[src/rtl/game_timer.sv]
// ----------------------------------------------------------------------------
// game_timer
//   Round countdown timer for the game state machine. A rising edge on
//   game_on loads START_MIN:START_SEC and counts down once per second as BCD
//   M:SS digits. Supports pause, bonus-time pickups and a sticky expiry flag.
//
// Ports
//   clk            system clock
//   resetN         asynchronous active-low reset
//   game_on        round active level (rising edge starts a round)
//   pause          level; freezes prescaler and digits while high
//   bonus_pulse    one-cycle pulse; adds BONUS_SEC (RUNNING only)
//   timer_ended    sticky expiry flag, set on the edge that reaches 0:00
//   minutes        BCD minutes digit
//   sec_tens       BCD tens-of-seconds digit (0..5)
//   sec_ones       BCD ones-of-seconds digit
//   one_sec_pulse  one-cycle pulse on every countdown decrement
//   warning        low-time indicator (RUNNING/PAUSED, total <= WARN_SEC)
// All outputs are registered.
// ----------------------------------------------------------------------------
module game_timer #(
   parameter int unsigned TICKS_PER_SEC = 31500000,
   parameter int unsigned START_MIN     = 3,
   parameter int unsigned START_SEC     = 0,
   parameter int unsigned BONUS_SEC     = 15,
   parameter int unsigned WARN_SEC      = 30
) (
   input  logic       clk,
   input  logic       resetN,
   input  logic       game_on,
   input  logic       pause,
   input  logic       bonus_pulse,
   output logic       timer_ended,
   output logic [3:0] minutes,
   output logic [3:0] sec_tens,
   output logic [3:0] sec_ones,
   output logic       one_sec_pulse,
   output logic       warning
);

   localparam int unsigned PW = (TICKS_PER_SEC > 1) ? $clog2(TICKS_PER_SEC) : 1;
   localparam logic [PW-1:0] PRE_LAST = PW'(TICKS_PER_SEC - 1);
   localparam logic [PW-1:0] PRE_ONE  = PW'(1);
   localparam logic [3:0]    START_M  = 4'(START_MIN);
   localparam logic [3:0]    START_T  = 4'(START_SEC / 10);
   localparam logic [3:0]    START_O  = 4'(START_SEC % 10);
   localparam logic [6:0]    BONUS7   = 7'(BONUS_SEC);

   typedef enum logic [1:0] {
      IDLE    = 2'd0,
      RUNNING = 2'd1,
      PAUSED  = 2'd2,
      EXPIRED = 2'd3
   } state_t;

   state_t        state_q, state_d;
   logic          game_on_q;
   logic [PW-1:0] pre_q, pre_d;
   logic [3:0]    min_q, min_d, tens_q, tens_d, ones_q, ones_d;
   logic          ended_q, ended_d;
   logic          pulse_q, pulse_d;
   logic          warn_q, warn_d;

   logic          start;
   logic          tick;
   logic [3:0]    dec_m, dec_t, dec_o;
   logic          dec_zero;
   logic [3:0]    cur_m, cur_t, cur_o;
   logic [6:0]    sec_sum, sec_adj;
   logic          sec_carry;
   logic [3:0]    bon_m, bon_t, bon_o;
   logic [31:0]   total_d;

   assign start = game_on & ~game_on_q;
   assign tick  = (pre_q == PRE_LAST);

   // ------------------------------------------------------------------------
   // One-second BCD decrement with borrow: ones 0->9 borrows from tens,
   // tens 0->5 borrows from minutes.
   // ------------------------------------------------------------------------
   always_comb begin
      dec_m = min_q;
      dec_t = tens_q;
      dec_o = ones_q;
      if (ones_q != 4'd0) begin
         dec_o = ones_q - 4'd1;
      end else begin
         dec_o = 4'd9;
         if (tens_q != 4'd0) begin
            dec_t = tens_q - 4'd1;
         end else begin
            dec_t = 4'd5;
            dec_m = min_q - 4'd1;
         end
      end
   end

   assign dec_zero = (dec_m == 4'd0) && (dec_t == 4'd0) && (dec_o == 4'd0);

   // Bonus is applied on top of this cycle's decrement, so a tick at 0:01
   // with a coinciding bonus lands on BONUS_SEC instead of expiring.
   assign cur_m = tick ? dec_m : min_q;
   assign cur_t = tick ? dec_t : tens_q;
   assign cur_o = tick ? dec_o : ones_q;

   // ------------------------------------------------------------------------
   // Bonus add: seconds in binary, wrap at 60 into minutes, saturate at 9:59.
   // ------------------------------------------------------------------------
   always_comb begin
      sec_sum   = 7'(cur_t) * 7'd10 + 7'(cur_o) + BONUS7;
      sec_carry = (sec_sum >= 7'd60);
      sec_adj   = sec_carry ? (sec_sum - 7'd60) : sec_sum;
      bon_m     = cur_m;
      bon_t     = 4'(sec_adj / 7'd10);
      bon_o     = 4'(sec_adj % 7'd10);
      if (sec_carry) begin
         if (cur_m >= 4'd9) begin
            bon_m = 4'd9;
            bon_t = 4'd5;
            bon_o = 4'd9;
         end else begin
            bon_m = cur_m + 4'd1;
         end
      end
   end

   // ------------------------------------------------------------------------
   // Next-state and datapath
   // ------------------------------------------------------------------------
   always_comb begin
      state_d = state_q;
      pre_d   = pre_q;
      min_d   = min_q;
      tens_d  = tens_q;
      ones_d  = ones_q;
      ended_d = ended_q;
      pulse_d = 1'b0;

      unique case (state_q)
         IDLE: begin
            if (start) begin
               state_d = RUNNING;
               pre_d   = '0;
               min_d   = START_M;
               tens_d  = START_T;
               ones_d  = START_O;
               ended_d = 1'b0;
            end
         end

         RUNNING: begin
            if (!game_on) begin
               // Round stopped elsewhere: freeze the display, drop any tick.
               state_d = IDLE;
            end else begin
               pre_d   = tick ? '0 : (pre_q + PRE_ONE);
               pulse_d = tick;
               if (bonus_pulse) begin
                  min_d  = bon_m;
                  tens_d = bon_t;
                  ones_d = bon_o;
               end else begin
                  min_d  = cur_m;
                  tens_d = cur_t;
                  ones_d = cur_o;
               end
               if (tick && dec_zero && !bonus_pulse) begin
                  state_d = EXPIRED;
                  ended_d = 1'b1;
               end else if (pause) begin
                  state_d = PAUSED;
               end
            end
         end

         PAUSED: begin
            if (!game_on) begin
               state_d = IDLE;
            end else if (!pause) begin
               state_d = RUNNING;
            end
         end

         EXPIRED: begin
            // game_on falling is ignored here; only a new start leaves.
            ended_d = 1'b1;
            min_d   = '0;
            tens_d  = '0;
            ones_d  = '0;
            if (start) begin
               state_d = RUNNING;
               pre_d   = '0;
               min_d   = START_M;
               tens_d  = START_T;
               ones_d  = START_O;
               ended_d = 1'b0;
            end
         end

         default: begin
            state_d = IDLE;
         end
      endcase
   end

   // Warning looks at the post-update value so it tracks the displayed digits.
   always_comb begin
      total_d = 32'(min_d) * 32'd60 + 32'(tens_d) * 32'd10 + 32'(ones_d);
      warn_d  = ((state_d == RUNNING) || (state_d == PAUSED)) &&
                (total_d <= WARN_SEC);
   end

   // ------------------------------------------------------------------------
   // Registers
   // ------------------------------------------------------------------------
   always_ff @(posedge clk or negedge resetN) begin
      if (!resetN) begin
         state_q   <= IDLE;
         game_on_q <= 1'b0;
         pre_q     <= '0;
         min_q     <= START_M;
         tens_q    <= START_T;
         ones_q    <= START_O;
         ended_q   <= 1'b0;
         pulse_q   <= 1'b0;
         warn_q    <= 1'b0;
      end else begin
         state_q   <= state_d;
         game_on_q <= game_on;
         pre_q     <= pre_d;
         min_q     <= min_d;
         tens_q    <= tens_d;
         ones_q    <= ones_d;
         ended_q   <= ended_d;
         pulse_q   <= pulse_d;
         warn_q    <= warn_d;
      end
   end

   assign timer_ended   = ended_q;
   assign minutes       = min_q;
   assign sec_tens      = tens_q;
   assign sec_ones      = ones_q;
   assign one_sec_pulse = pulse_q;
   assign warning       = warn_q;

endmodule

[config.mk]
export PLATFORM = asap7
export DESIGN_NAME = game_timer
export DESIGN_NICKNAME = d
export VERILOG_FILES = /design/src/rtl/game_timer.sv
export SDC_FILE = /design/constraint.sdc
export NUM_CORES = 1
export LEC_CHECK = 0
export BUFFER_PORTS_ARGS = -buffer_cell BUFx3_ASAP7_75t_R
export CORE_ASPECT_RATIO = 1.4
export CORE_MARGIN = 1.5
export CORE_UTILIZATION = 45
export CORNER = TC
export DETAILED_ROUTE_END_ITERATION = 10
export PLACE_DENSITY = 0.63
export SYNTH_ARGS = -nofsm -noshare
export SYNTH_HDL_FRONTEND = slang
export SYNTH_SLANG_ARGS = --single-unit
[constraint.sdc]
# times in ps, capacitances in fF
create_clock -name clk -period 1169 [get_ports clk]
set_input_delay 175.35 -clock clk [delete_from_list [all_inputs] [get_ports clk]]
set_output_delay 175.35 -clock clk [all_outputs]
set_load 2 [all_outputs]
[asap7_excerpts/config.mk]
# Excerpt of asap7/config.mk
# The design's config.mk overrides what is set with ?=.
export DONT_USE_CELLS          = *x1p*_ASAP7* *xp*_ASAP7*
export DONT_USE_CELLS          += SDF* ICG*
export PLACE_DENSITY ?= 0.60
export MIN_ROUTING_LAYER       ?= M2
export MIN_CLK_ROUTING_LAYER   ?= M4
export MAX_ROUTING_LAYER       ?= M7
[asap7_excerpts/tech.lef]
# Excerpt of asap7/lef/asap7_tech_1x_201209.lef
LAYER M1
  TYPE ROUTING ;
  DIRECTION VERTICAL ;
  PITCH 0.036 ;
  WIDTH 0.018 ;
END M1
LAYER M2
  TYPE ROUTING ;
  DIRECTION HORIZONTAL ;
  WIDTH 0.018 ;
  PITCH 0.045 0.036 ;
END M2
LAYER M3
  TYPE ROUTING ;
  DIRECTION VERTICAL ;
  PITCH 0.036 ;
  WIDTH 0.018 ;
END M3
LAYER M4
  TYPE ROUTING ;
  DIRECTION HORIZONTAL ;
  PITCH 0.048 ;
  WIDTH 0.024 ;
END M4
LAYER M5
  TYPE ROUTING ;
  DIRECTION VERTICAL ;
  PITCH 0.048 ;
  WIDTH 0.024 ;
END M5
LAYER M6
  TYPE ROUTING ;
  DIRECTION HORIZONTAL ;
  PITCH 0.064 ;
  WIDTH 0.032 ;
END M6
LAYER M7
  TYPE ROUTING ;
  DIRECTION VERTICAL ;
  PITCH 0.064 ;
  WIDTH 0.032 ;
  TYPE ROUTING ;
  DIRECTION VERTICAL ;
END M7
# Excerpt of asap7/lef/asap7sc7p5t_28_R_1x_220121a.lef
SITE asap7sc7p5t
  CLASS CORE ;
  SIZE 0.054 BY 0.270 ;
END asap7sc7p5t
[asap7_excerpts/setRC.tcl]
# Excerpt of asap7/setRC.tcl
# Resistance in kohm and capacitance in fF, per um of wire. Final timing uses extracted values instead.
set_layer_rc -layer M2 -resistance 4.62311E-02 -capacitance 1.84542E-01
set_layer_rc -layer M3 -resistance 3.63251E-02 -capacitance 1.53955E-01
set_layer_rc -layer M4 -resistance 2.03083E-02 -capacitance 1.89434E-01
set_layer_rc -layer M5 -resistance 1.93005E-02 -capacitance 1.71593E-01
set_layer_rc -layer M6 -resistance 1.18619E-02 -capacitance 1.76146E-01
set_layer_rc -layer M7 -resistance 1.25311E-02 -capacitance 1.47030E-01
set_wire_rc -signal -resistance 3.23151E-02 -capacitance 1.73323E-01
set_wire_rc -clock -resistance 5.13971E-02 -capacitance 1.44549E-01
[asap7_excerpts/cells.lib]
/* An excerpt, not the whole library; the values are those that the flow read. Cells: for some kinds
   of gate, the type with the most instances after synthesis of the first run. Some cells of the
   worst setup path after layout of the first run are included. Some of that path's arcs have their
   delay table, in full. Of an arc's conditions, only those that set its delay on the path are kept.
   Units and nominal conditions, the same in each file, are given once. Everything else is left out.
   */
/* asap7/lib/NLDM/asap7sc7p5t_AO_RVT_TT_nldm_211120.lib.gz */
library (asap7sc7p5t_AO_RVT_TT_nldm_211120) {
  delay_model : table_lookup;
  capacitive_load_unit (1,ff);
  leakage_power_unit : "1pW";
  time_unit : "1ps";
  voltage_unit : "1V";
  nom_temperature : 25;
  nom_voltage : 0.7;
  operating_conditions (PVT_0P7V_25C) {
    process : 1;
    temperature : 25;
    voltage : 0.7;
  }
  lu_table_template (delay_template_7x7_x1) {
    variable_1 : input_net_transition;
    variable_2 : total_output_net_capacitance;
  }
  cell (AO221x1_ASAP7_75t_R) {
    area : 0.1458;
    pin (Y) {
      direction : output;
      function : "(A1 * A2) + (B1 * B2) + (C)";
      timing () {
        related_pin : "C";
        timing_sense : positive_unate;
        timing_type : combinational;
        when : "(A1 * !A2 * B1 * !B2)";
        cell_fall (delay_template_7x7_x1) {
          index_1 ("5, 10, 20, 40, 80, 160, 320");
          index_2 ("0.72, 1.44, 2.88, 5.76, 11.52, 23.04, 46.08");
          values ( \
            "29.3357, 32.9187, 38.8571, 49.1869, 68.3254, 105.827, 180.539", \
            "30.5744, 34.1732, 40.1273, 50.4464, 69.597, 107.093, 181.801", \
            "33.0316, 36.6469, 42.5917, 52.9165, 72.0667, 109.566, 184.281", \
            "37.7708, 41.3825, 47.3508, 57.5929, 76.772, 114.264, 188.982", \
            "45.1711, 48.9458, 55.1423, 65.6682, 84.9871, 122.51, 197.221", \
            "55.6067, 59.6719, 66.0975, 76.8383, 96.315, 134.085, 208.878", \
            "70.2011, 74.6807, 81.5841, 92.6948, 112.337, 150.068, 225.149" \
          );
        }
      }
    }
    pin (A1) {
      direction : input;
      capacitance : 0.47191;
    }
    pin (A2) {
      direction : input;
      capacitance : 0.437606;
    }
    pin (B1) {
      direction : input;
      capacitance : 0.517836;
    }
    pin (B2) {
      direction : input;
      capacitance : 0.484954;
    }
    pin (C) {
      direction : input;
      capacitance : 0.481658;
    }
  }
}
/* asap7/lib/NLDM/asap7sc7p5t_INVBUF_RVT_TT_nldm_220122.lib.gz */
library (asap7sc7p5t_INVBUF_RVT_TT_nldm_211120) {
  cell (INVx1_ASAP7_75t_R) {
    area : 0.04374;
    leakage_power () {
      value : 51.1588;
    }
    pin (Y) {
      direction : output;
      function : "!A";
    }
    pin (A) {
      direction : input;
      capacitance : 0.619928;
    }
  }
}
/* asap7/lib/NLDM/asap7sc7p5t_SEQ_RVT_TT_nldm_220123.lib */
library (asap7sc7p5t_SEQ_RVT_TT_nldm_220123) {
  lu_table_template (delay_template_7x7) {
    variable_1 : input_net_transition;
    variable_2 : total_output_net_capacitance;
  }
  cell (DFFASRHQNx1_ASAP7_75t_R) {
    area : 0.37908;
    leakage_power () {
      value : 288.555;
    }
    pin (QN) {
      direction : output;
      function : "IQN";
      timing () {
        related_pin : "CLK";
        timing_sense : non_unate;
        timing_type : rising_edge;
        cell_rise (delay_template_7x7) {
          index_1 ("5, 10, 20, 40, 80, 160, 320");
          index_2 ("0.72, 1.44, 2.88, 5.76, 11.52, 23.04, 46.08");
          values ( \
            "51.286, 56.4726, 65.0016, 79.1087, 103.387, 149.391, 240.437", \
            "53.0107, 58.1956, 66.7304, 80.8384, 105.117, 151.12, 242.151", \
            "56.3661, 61.5683, 70.0939, 84.197, 108.496, 154.343, 245.679", \
            "61.9452, 67.1315, 75.668, 89.7751, 114.05, 160.054, 251.087", \
            "69.8395, 75.034, 83.5705, 97.6775, 121.97, 167.944, 259.157", \
            "80.5917, 85.7686, 94.3048, 108.414, 132.658, 178.637, 269.669", \
            "94.6007, 99.7828, 108.309, 122.414, 146.703, 192.672, 283.54" \
          );
        }
      }
    }
    pin (CLK) {
      direction : input;
      capacitance : 0.462899;
    }
    pin (D) {
      direction : input;
      capacitance : 0.561679;
    }
    pin (RESETN) {
      direction : input;
      capacitance : 0.73979;
    }
    pin (SETN) {
      direction : input;
      capacitance : 1.07945;
    }
    ff (IQN,IQNN) {
      clear : "!SETN";
      clocked_on : "CLK";
      next_state : "!D";
      preset : "!RESETN";
    }
  }
}
/* asap7/lib/NLDM/asap7sc7p5t_SIMPLE_RVT_TT_nldm_211120.lib.gz */
library (asap7sc7p5t_SIMPLE_RVT_TT_nldm_211120) {
  lu_table_template (delay_template_7x7_x1) {
    variable_1 : input_net_transition;
    variable_2 : total_output_net_capacitance;
  }
  cell (AND3x1_ASAP7_75t_R) {
    area : 0.08748;
    leakage_power () {
      value : 100.76;
    }
    pin (Y) {
      direction : output;
      function : "(A * B * C)";
    }
    pin (A) {
      direction : input;
      capacitance : 0.589755;
    }
    pin (B) {
      direction : input;
      capacitance : 0.553015;
    }
    pin (C) {
      direction : input;
      capacitance : 0.55229;
    }
  }
  cell (NAND2x1_ASAP7_75t_R) {
    area : 0.08748;
    leakage_power () {
      value : 91.2355;
    }
    pin (Y) {
      direction : output;
      function : "(!A) + (!B)";
    }
    pin (A) {
      direction : input;
      capacitance : 0.990183;
    }
    pin (B) {
      direction : input;
      capacitance : 0.990331;
    }
  }
  cell (OR3x1_ASAP7_75t_R) {
    area : 0.08748;
    pin (Y) {
      direction : output;
      function : "(A) + (B) + (C)";
      timing () {
        related_pin : "A";
        timing_sense : positive_unate;
        timing_type : combinational;
        cell_fall (delay_template_7x7_x1) {
          index_1 ("5, 10, 20, 40, 80, 160, 320");
          index_2 ("0.72, 1.44, 2.88, 5.76, 11.52, 23.04, 46.08");
          values ( \
            "25.7458, 29.3404, 35.2803, 45.5561, 64.7056, 102.143, 176.808", \
            "26.7856, 30.3813, 36.3023, 46.604, 65.7187, 103.179, 177.828", \
            "29.6559, 33.2429, 39.1567, 49.4658, 68.614, 106.062, 180.722", \
            "35.1281, 38.7962, 44.7739, 55.0552, 74.2353, 111.694, 186.353", \
            "43.2963, 47.0516, 53.1983, 63.8639, 83.2008, 120.714, 195.362", \
            "55.0486, 59.0514, 65.3853, 75.8466, 95.5756, 133.269, 208.129", \
            "72.1277, 76.5694, 83.3569, 94.335, 113.851, 151.605, 226.904" \
          );
        }
      }
    }
    pin (A) {
      direction : input;
      capacitance : 0.591509;
    }
    pin (B) {
      direction : input;
      capacitance : 0.553062;
    }
    pin (C) {
      direction : input;
      capacitance : 0.553348;
    }
  }
}
# Use of the excerpt's cells after synthesis of the first run
[synth_cell_usage]
columns = ["cell", "count", "total_area_um2"]
rows = [
  ["NAND2x1", 55, 4.811],
  ["INVx1", 45, 1.968],
  ["DFFASRHQNx1", 43, 16.300],
  ["AND3x1", 43, 3.762],
  ["OR3x1", 33, 2.887],
  ["AO221x1", 5, 0.729],
  ["types not in the excerpt (42)", 361, 41.918],
  ["total", 585, 72.375],
]

# Slew, load and delay along the final worst setup path of the first run
# With extracted wires. A load is pins plus wire; the timer also models wire resistance, so a delay can differ from the table's value at that load.
[layout_launch]
path_kind = "flip-flop to flip-flop"
launch_clk_at_ps = 57.5
[layout_path_arcs]
columns = ["cell", "arc", "edges", "input_wire_delay_ps", "input_transition_ps", "fanout", "load_cap_fF", "arc_delay_ps", "out_arrival_ps"]
rows = [
  ["DFFASRHQNx1", "CLK to QN", "rise to rise", 0.0, 27.4, 4, 3.18, 73.6, 131.1],
  ["AND4x1", "A to Y", "rise to rise", 0.2, 42.4, 2, 1.86, 41.9, 173.2],
  ["AND5x2", "E to Y", "rise to rise", 0.2, 25.2, 4, 2.97, 47.1, 220.6],
  ["AND5x2", "D to Y", "rise to rise", 0.1, 24.0, 4, 4.08, 49.5, 270.2],
  ["XNOR2x2", "B to Y", "rise to fall", 0.4, 28.4, 9, 6.91, 51.2, 321.7],
  ["XNOR2x2", "B to Y", "fall to fall", 0.8, 32.3, 2, 1.63, 33.1, 355.6],
  ["OR2x2", "B to Y", "fall to fall", 0.1, 12.7, 1, 1.88, 26.0, 381.8],
  ["FAx1", "A to CON", "fall to rise", 0.1, 13.0, 2, 1.72, 29.8, 411.7],
  ["XNOR2x2", "A to Y", "rise to fall", 0.1, 48.8, 2, 1.90, 45.7, 457.6],
  ["XOR2x2", "B to Y", "fall to fall", 0.1, 13.9, 8, 7.45, 40.4, 498.1],
  ["OR5x2", "E to Y", "fall to fall", 0.2, 34.1, 8, 7.44, 77.1, 575.4],
  ["OR4x1", "D to Y", "fall to fall", 1.5, 44.9, 1, 0.80, 44.0, 620.8],
  ["[7 not listed]", "n/a", "n/a", "n/a", "n/a", "n/a", "n/a", "n/a", "n/a"],
  ["FAx1", "CI to CON", "fall to rise", 0.3, 19.0, 4, 2.86, 39.8, 858.0],
  ["FAx1", "CON to SN", "rise to fall", 0.0, 68.9, 2, 1.41, 28.2, 886.2],
  ["AO221x1", "C to Y", "fall to fall", 0.1, 46.5, 3, 1.95, 44.6, 931.0],
  ["OA211x2", "A2 to Y", "fall to fall", 0.3, 21.4, 2, 1.28, 35.8, 967.1],
  ["OR4x1", "D to Y", "fall to fall", 0.1, 15.3, 1, 1.75, 44.1, 1011.3],
  ["FAx1", "CI to CON", "fall to rise", 0.2, 21.7, 2, 1.83, 32.6, 1044.0],
  ["FAx1", "CON to SN", "rise to fall", 0.0, 51.7, 1, 0.69, 19.7, 1063.7],
  ["OR3x1", "A to Y", "fall to fall", 0.1, 27.0, 1, 0.74, 31.6, 1095.4],
  ["INVx1", "A to Y", "fall to rise", 0.1, 12.5, 1, 0.61, 8.9, 1104.4],
  ["AND4x1", "A to Y", "rise to rise", 0.0, 9.4, 1, 0.98, 28.9, 1133.3],
  ["OA221x2", "C to Y", "rise to rise", 0.1, 16.7, 1, 0.51, 21.9, 1155.3],
  ["OA211x2", "C to Y", "rise to rise", 0.0, 8.0, 1, 0.81, 26.1, 1181.4],
]
[layout_path_end]
arrival_time_ps = 1181.5
t_required_ps = 1211.8
setup_slack_ps = 30.4

==> results of run 1 <==
==> metrics by stage <==
stage / power (mW) / utilization / instances
2_1_floorplan: 0.4360 / - / 627
3_3_place_gp: 0.4680 / 0.4851 / 732
3_5_place_dp: 0.4696 / 0.4851 / 732
4_1_cts: 0.4999 / 0.4907 / 740
5_1_grt: 0.5282 / 0.4941 / 746
6_report: 0.5086 / 0.4941 / 746
==> cells in the mapped netlist, drive strengths merged, types with 13 or more instances <==
cell       instances  area share
AND2              34       0.041
AND3              44       0.055
AND4              22       0.031
AO21              39       0.047
BUF               33       0.039
DFFASRHQN         43        0.23
INV               46       0.028
NAND2             56       0.068
NOR2              13       0.016
OA21              14       0.020
OA211             16       0.026
OAI21             17       0.027
OR2               25       0.030
OR3               33       0.040
OR4               26       0.037
XNOR2             34       0.076
==> power groups by stage <==
| stage | Sequential (mW) | Combinational [mW] | Clock [mW] |
|---|---|---|---|
| after detailed placement | 0.0512 | 0.418 | 0 |
| after global placement | 0.0511 | 0.417 | 0 |
| after global routing | 0.0508 | 0.448 | 0.0298 |
| final | 0.0501 | 0.430 | 0.0281 |
| after CTS | 0.0502 | 0.421 | 0.0286 |
| after floorplan | 0.0445 | 0.392 | 0 |
==> how the worst max path moves through the flow <==
stage               to       from  depth (start not counted)
4_1_cts        warning  pre_q[12]                         24
3_3_place_gp   warning  pre_q[12]                         28
2_1_floorplan  warning   pre_q[0]                         30
6_report       warning  pre_q[19]                         28
5_1_grt        warning  pre_q[19]                         28
3_5_place_dp   warning  pre_q[12]                         28
==> cell type report <==
class | instances | area, µm²
well taps | 110 | 3.208
fillers | 888 | 80.32
tie cells | 43 | 1.881
clock buffers | 6 | 0.7144
repair buffers | 34 | 2.974
flip-flops and latches | 43 | 16.30
clock inverters | 2 | 0.1750
multi-input cells | 462 | 51.15
inverters | 46 | 2.056
==> layer usage <==
layer,vias up,track usage,share of wire
M7,-,0,0
M6,0,0,0
M5,0,0.01691,0.022
M4,27,0.009413,0.064
M3,301,0.1795,0.55
M2,3186,0.1674,0.36
M1,2149,-,-
==> worst max-delay path: cells and delay by family, from the launching register on <==
| kind | cells | cell delay [ps] |
|---|---|---|
| AO/OA/AOI/OAI | 9 | 268 |
| adder cells (fa/ha/maj) | 3 | 150 |
| AND/OR/NAND/NOR | 10 | 418 |
| XOR/XNOR | 5 | 199 |
| buffers and inverters | 1 | 9 |
| flip-flops | 1 | 74 |
==> sequential cells by signal (all words and copies together) (netlist names) <==
register	flops
state_q	2
sec_ones	4
one_sec_pulse	1
sec_tens	4
timer_ended	1
game_on_q	1
minutes	4
pre_q	25
warning	1
==> logic make-up after synthesis <==
kind of cell	Yosys count	share of synthesized area
flip-flops	43	0.2252
buffers and inverters	79	0.06769
AND/OR/NAND/NOR	283	0.3824
AO/OA/AOI/OAI	131	0.2147
other	1	0.0006044
XOR/XNOR	41	0.09166
adder cells (fa/ha/maj)	7	0.01773
==> what timing repair did <==
item | CTS | global route
hold endpoints to repair | 0 | 0
resized for setup | 0 | 1
setup buffers | 0 | 6
endpoints found under the setup margin | 0 | 1
==> cell usage in the layout (no fill, tap or decap), drive strengths merged, types with 6 or more instances in the layout <==
| cell | instances |
|---|---|
| NAND2 | 56 |
| INV | 48 |
| AND3 | 44 |
| DFFASRHQN | 43 |
| TIEHI | 43 |
| BUF | 40 |
| AO21 | 39 |
| AND2 | 34 |
| XNOR2 | 34 |
| OR3 | 33 |
| OR4 | 26 |
| OR2 | 25 |
| AND4 | 22 |
| OAI21 | 17 |
| OA211 | 16 |
| OA21 | 14 |
| NOR2 | 13 |
| OR5 | 11 |
| AOI21 | 10 |
| NAND3 | 9 |
| AND5 | 8 |
| XOR2 | 7 |
| AO221 | 6 |
==> impl_metrics.tcl, run 1 <==
set metrics [dict create \
    grtUsageTotal 0.07807 \
    cts_inserted_buffers 5 \
    finalCriticalPeriod_ps 1139 \
    dr_wl_m3_um 898 \
    place_congestion 0.5678 \
    hold_start "pre_q[3]" \
    synth_warnings 1 \
    io_pins 20 \
    synthesis.area_um2 72.38 \
    worstReg2RegEnd "warning" \
    worstPathArrival_ps 1181 \
    dp_worst_setup_slack_ps 17.42 \
    synthFlopType "DFFASRHQNx1" \
    swShare 0.5077 \
    place_area_um2 77.03 \
    p_sw_uw 258.2 \
    hold_path_end "pre_q[3]" \
    fp-row-count 55 \
    grt_max_degree 44 \
    setup_viol 0 \
    die_x_um 13.72 \
    critPathMaxFanout 9 \
    drive_gt1_frac 0.3035 \
    cp_slowest_cell "OR5x2" \
    report.final.slew_viol_count 0 \
    overflow 0 \
    p_int_uw 250.3 \
    syn_to_final_growth_pct 8.401 \
    yosysSeqAreaShare 0.2252 \
    rsz0062_at_grt "false" \
    whs_ps 70.39 \
    synth_cell_types 48 \
    drt_iter0_drc 119 \
    relSlewSlack 0.5338 \
    hp-class "reg2reg" \
    h-tree-depth 2 \
    hold_depth 2 \
    regToRegSetupSlack_ps 30 \
    async_reset_ff_frac 1.000 \
    power.leakage_nw 61.20 \
    worstSetupEndpointType "flip-flop" \
    grt_pass1_wl_mm 2.588 \
    antenna_left 0 \
    drt_first_pass_iters 4 \
    r2r_start "pre_q[19]" \
    cpPeakStageDelay_ps 77 \
    r2r.worst_path.cells 28 \
    synthesis.instances 585 \
    drcViolationCount 0 \
    setup_slack_ps 30.35 \
    clkTransAtPathRegs_ps 27 \
    coreArea_um2 158.8 \
    start_util 0.4558 \
    combPwrFrac 0.846 \
    synth-seq-cells 43 \
    critical_path_required_ps 1212 \
    diodes 0 \
    cts.sinks 43 \
    irDropWorstVdd_uv 4997 \
    fin_skew_ps 4.285 \
    nets 645 \
    clock.fmax_mhz 878.2 \
    port_buffers 19 \
    cts_tree "built" \
    drt-total-wl_mm 1.622 \
    fp.dieH_um 18.01 \
    first_global_vias 5175 \
    final_area_um2 78.46 \
    tightest_slew_ps 149.2 \
    wl_per_cell_um 2.174 \
    drt-m2-wl_um 583 \
    hpwl_mm 1.271 \
    fin_tns_setup_ps 0 \
    cts_hold_buf 0 \
    startpoint_type "flip-flop" \
    status "complete, no violations" \
    hold_viol 0 \
    syn_area_per_cell_um2 0.1237 \
    wl_m4_um 104 \
    vias 5663 \
    viasPerCell 7.591 \
    power_density_nw_per_um2 6482 \
    fp.dieArea_um2 247.0 \
    clock_path_buffers 2 \
    root_buffer "BUFx4" \
    pwr-share-seq 0.099 \
    clock_latency_ps 59 \
    fin_crit_sh 0.9740 \
    cap_violations 0 \
    crit_type "reg2reg" \
    p_clk_frac 0.055 \
]
Note: power is estimated with default switching activity, not from simulation.
==> run 2: changes to the inputs <==
--- a/config.mk
+++ b/config.mk
@@ -5,6 +5,7 @@
 export SDC_FILE = /design/constraint.sdc
 export NUM_CORES = 1
 export LEC_CHECK = 0
+export ABC_AREA = 1
 export BUFFER_PORTS_ARGS = -buffer_cell BUFx3_ASAP7_75t_R
 export CORE_ASPECT_RATIO = 1.4
 export CORE_MARGIN = 1.5
==> run 2 against run 1 <==
Core utilization up 3.9 points. Via count up 5.9%. Cell count up 24%. Highest routed layer unchanged.
==> impl_metrics.tcl, run 2 <==
set metrics [dict create \
    status "complete, no violations" \
    m4_usage 0.009304 \
    placed_cells 856 \
    hpwl_mm 1.325 \
    clock_latency_ps 58 \
    async_reset_ff_frac 1.000 \
    grt_pass1_wl_mm 2.603 \
    drt_iter0_drc 156 \
    critical_path_required_ps 1213 \
    clkTransAtPathRegs_ps 27 \
    synthFlopType "DFFASRHQNx1" \
    clock_path_buffers 2 \
    wl_m4_um 85 \
    synth_most_common_cell "INVx1" \
    vias 5998 \
    grtUsageTotal 0.07517 \
    finalCriticalPeriod_ps 1125 \
    synth_warnings 1 \
    syn_area_per_cell_um2 0.1127 \
    start_util 0.4546 \
    critPathMaxFanout 5 \
    diodes 0 \
    hp-class "reg2reg" \
    synth_area_leaders "DFFASRHQNx1, NAND2x1, NOR2x1" \
    clock.fmax_mhz 889.1 \
    cp_slowest_cell "DFFASRHQNx1" \
    worstPathArrival_ps 1169 \
    startpoint_type "flip-flop" \
    gr-max-usage-layer "M3" \
    synth_cell_types 41 \
    cap_violations 0 \
    largest-register "pre_q" \
    cpMostUsedCell "AOI21x1" \
    drive_gt1_frac 0.2716 \
    synthesis.instances 687 \
    drt_first_pass_iters 2 \
    antenna_left 0 \
    fin_skew_ps 4.311 \
    cpPeakStageDelay_ps 78 \
    yosys.area.top_type "DFFASRHQNx1" \
    grt_max_degree 44 \
    dr_wl_m3_um 937 \
    fp.dieH_um 18.52 \
    cts_inserted_buffers 5 \
    final_common_cell "INVx1" \
    use_m3 0.1698 \
    fp.dieArea_um2 260.9 \
    fp-row-count 57 \
    hold_viol 0 \
    stdcell_count 924 \
    syn_to_final_growth_pct 17.26 \
    root_buffer "BUFx4" \
    worstSetupEndpointType "flip-flop" \
    final_cell_mix "INVx1, NAND2x1, BUFx3, NOR2x1, OAI21x1" \
    synth_commonest_cells "INVx1, NAND2x1, NOR2x1" \
    place_congestion 0.5453 \
    die_x_um 14.09 \
    drt-m2-wl_um 602 \
    setup_viol 0 \
    port_buffers 19 \
    grt_use_m2 0.1686 \
    synthesis.area_um2 77.45 \
    nets 819 \
    drt-total-wl_mm 1.653 \
    coreArea_um2 170.4 \
    synth-seq-cells 43 \
    h-tree-depth 2 \
    cts_hold_buf 0 \
    report.final.slew_viol_count 0 \
    crit_type "reg2reg" \
    drcViolationCount 0 \
    relSlewSlack 0.4829 \
    viasPerCell 6.491 \
    cts.sinks 43 \
    tightest_slew_ps 165.5 \
    largest_reg_flops 25 \
    cts_tree "built" \
    io_pins 20 \
    first_global_vias 5413 \
    yosysTopAreaCellShare 0.2105 \
    wl_per_cell_um 1.789 \
    fin_crit_sh 0.9622 \
    yosysSeqAreaShare 0.2105 \
    overflow 0 \
]
[run 2: cell types whose count changed after synthesis, sizes merged, moves of 24 or more]
cell / change
OAI21: +36
NOR2: +73
XNOR2: -33
AOI21: +35
NAND2: +52
INV: +85
OR4: -25
OR3: -24
OR2: -24
[run 2: worst paths after layout]
path | startpoint | end | slack [ps] | cells after the start
setup / recovery | sec_ones[2] | warning | 44 | 42
hold / removal | timer_ended | timer_ended | 60 | 1
setup reg to reg | sec_ones[2] | warning | 44 | 42
hold reg to reg | timer_ended | timer_ended | 60 | 1
max in group asynchronous | resetN | minutes[1] | 961 | 1
min in group asynchronous | resetN | sec_tens[0] | 124 | 1
[run 2: kinds of logic after synthesis]
kind of cell    synth area share
compound gates            0.2460
xor+xnor                 0.05610
fa+ha+maj                0.01487
buf+inv                  0.09224
flops                     0.2105
other cells            0.0005648
simple gates              0.3797
[run 2: worst max-delay path, delay by kind of cell (launching register included)]
family / cells / cell delay, ps
adders and majority gates: 3 / 159
DFF: 1 / 78
AOI/OAI and AO/OA: 17 / 380
and+or+nand+nor: 14 / 290
buffers and inverters: 5 / 73
xor gates and xnor gates: 3 / 124
[run 2: layout make-up]
class | instances | area, µm²
repair buffers | 88 | 7.873
clock buffers | 6 | 0.5832
fillers | 952 | 79.55
well taps | 114 | 3.324
flip-flops and latches | 43 | 16.30
clock inverters | 2 | 0.1458
multi-input cells | 497 | 54.73
tie cells | 43 | 1.881
inverters | 131 | 5.978
[run 2: what timing repair did]
action / 4_1_cts / 5_1_grt
pin swaps: 0 / 53
cloned: 0 / 0
endpoints found under the setup margin: 1 / 1
hold endpoints to repair: 0 / 0
setup buffers: 6 / 54
resized for setup: 0 / 16
[run 2: layer usage]
| metal | part of all wire | vias to the layer above |
|---|---|---|
| M2 | 0.36 | 3364 |
| M3 | 0.57 | 221 |
| M5 | 0.016 | 0 |
| M4 | 0.051 | 21 |
| M6 | 0 | 0 |
| M7 | 0 | - |
| M1 | - | 2392 |
[run 2: stage by stage]
| step | util | instance area (µm²) | setup TNS [ps] | hold WS (ps) | setup WS (ps) |
|---|---|---|---|---|---|
| global placement | 0.4923 | 83.86 | 0 | 59.52 | 24.07 |
| finish | 0.5331 | 90.82 | 0 | 59.51 | 44.21 |
| floorplan | - | 79.29 | 0 | 56.46 | 30.65 |
| detailed placement | 0.4923 | 83.86 | -4.266 | 59.86 | -4.266 |
| global route | 0.5331 | 90.82 | -5.937 | 62.97 | -5.937 |
| CTS | 0.4996 | 85.12 | 0 | 59.20 | 4.465 |
Power of run 2 is not shown: default switching activity piles up to over one toggle a cycle in this logic, so the estimate is an artifact.
==> run 3: changes to the inputs <==
--- a/config.mk
+++ b/config.mk
@@ -9,10 +9,10 @@
 export BUFFER_PORTS_ARGS = -buffer_cell BUFx3_ASAP7_75t_R
 export CORE_ASPECT_RATIO = 1.4
 export CORE_MARGIN = 1.5
-export CORE_UTILIZATION = 45
+export CORE_UTILIZATION = 41
 export CORNER = TC
 export DETAILED_ROUTE_END_ITERATION = 10
-export PLACE_DENSITY = 0.63
+export PLACE_DENSITY = 0.59
 export SYNTH_ARGS = -nofsm -noshare
 export SYNTH_HDL_FRONTEND = slang
 export SYNTH_SLANG_ARGS = --single-unit
==> run 3 against run 2 <==
Cell count is 0.76% lower. Critical path depth increased by 1. Register-to-register slack better by 6 ps. Highest routed layer unchanged. Die area is 7.9% higher. Wire length about the same. Global-route usage decreased by 0.43 points. Count of clock-buffer cells in the layout unchanged. Via count down 3.6%. Worst setup slack gained 5.7 ps.
==> impl_metrics.tcl, run 3 (synthesized netlist as in run 2, its figures left out) <==
set metrics [dict create \
    grt_pass1_wl_mm 2.606 \
    drcViolationCount 0 \
    io_pins 20 \
    fp.dieArea_um2 281.5 \
    cts_inserted_buffers 5 \
    fp.dieH_um 19.26 \
    fin_tns_setup_ps 0 \
    grt_max_degree 44 \
    die_x_um 14.62 \
    setup_viol 0 \
    clock.fmax_mhz 893.6 \
    cts_tree "built" \
    cpMostUsedCell "AOI21x1" \
    overflow 0 \
    largest_reg_flops 25 \
    clkTransAtPathRegs_ps 28 \
    port_buffers 19 \
    drt_iter0_drc 74 \
    final_common_cell "INVx1" \
    critPathMaxFanout 6 \
    h-tree-depth 2 \
    cap_violations 0 \
    crit_buf_inv 6 \
    relSlewSlack 0.5633 \
    nets 808 \
    hold_viol 0 \
    hold_start "timer_ended" \
    syn_to_final_growth_pct 15.53 \
    worstPathArrival_ps 1161 \
    vias 5780 \
    cts.sinks 43 \
    start_util 0.4207 \
    clock_latency_ps 59 \
    dr_wl_m3_um 936 \
    fp-row-count 59 \
    cp_slowest_cell "DFFASRHQNx1" \
    root_buffer "BUFx4" \
    worstSetupEndpointType "flip-flop" \
    final_cell_mix "INVx1, NAND2x1, BUFx3, NOR2x1, OAI21x1" \
    diodes 0 \
    cpPeakStageDelay_ps 67 \
    cts_hold_buf 0 \
    critical_path_required_ps 1211 \
    hpwl_mm 1.364 \
    largest-register "pre_q" \
    fin_crit_sh 0.9573 \
    viasPerCell 6.303 \
    r2r_start "pre_q[20]" \
    crit_type "reg2reg" \
    hp-class "reg2reg" \
    drt-m2-wl_um 613 \
    hold_depth 1 \
    place_congestion 0.5485 \
    antenna_left 0 \
    drive_gt1_frac 0.2566 \
    worstReg2RegEnd "warning" \
    fin_skew_ps 5.219 \
    coreArea_um2 184.1 \
    tightest_slew_ps 139.8 \
    first_global_vias 5412 \
    r2r.worst_path.cells 43 \
    grtUsageTotal 0.07083 \
    finalCriticalPeriod_ps 1119 \
    clock_path_buffers 2 \
    wl_m4_um 89 \
    hold_path_end "timer_ended" \
    drt-total-wl_mm 1.654 \
    regToRegSetupSlack_ps 50 \
    startpoint_type "flip-flop" \
    report.final.slew_viol_count 0 \
    status "complete, no violations" \
    crit_family "compound AO/OA/AOI/OAI gates" \
    wl_per_cell_um 1.804 \
    drt_first_pass_iters 2 \
]
==> run 3: worst max-delay path by stage <==
| stage | slack, ps | from | endpoint | depth (start not counted) |
|---|---|---|---|---|
| 2_1_floorplan | 31 | pre_q[22] | warning | 44 |
| 3_3_place_gp | 22 | pre_q[22] | warning | 44 |
| 3_5_place_dp | -2 | pre_q[22] | warning | 47 |
| 4_1_cts | 1 | pre_q[21] | warning | 47 |
| 5_1_grt | -2 | pre_q[10] | warning | 44 |
| 6_report | 50 | pre_q[20] | warning | 43 |
==> run 3: area by class of cell <==
cell class / instances / area (µm²)
well taps: 118 / 3.441
tie cells: 43 / 1.881
flip-flops and latches: 43 / 16.30
clock buffers: 6 / 0.5832
inverters: 131 / 5.949
clock inverters: 2 / 0.1458
fillers: 1038 / 94.61
repair buffers: 77 / 6.794
multi-input cells: 497 / 54.38
==> run 3: repair_timing <==
action	CTS	global route
setup buffers	1	47
resized for setup	0	8
setup endpoints to repair	1	1
pin swaps	0	25
==> run 3: routing by layer <==
metal  share of wire  GRT usage  up-vias
M1                 -          -     2370
M2              0.37     0.1513     3229
M3              0.57     0.1657      168
M4             0.054    0.01131       13
M5            0.0091   0.009868        0
M6                 0          0        0
M7                 0          0        -
==> run 3: through the flow <==
step | std cells | utilization | setup slack (ps) | hold WS, ps | instance area (µm²)
floorplan | 729 | - | 30.65 | 56.46 | 79.29
global placement | 861 | 0.4567 | 22.17 | 58.72 | 84.07
CTS | 870 | 0.4611 | 1.292 | 59.31 | 84.88
finish | 917 | 0.4861 | 49.96 | 59.82 | 89.48
global route | 917 | 0.4861 | -1.595 | 60.22 | 89.48
detailed placement | 861 | 0.4567 | -2.273 | 59.74 | 84.07
Power of run 3 is left out for the same reason.
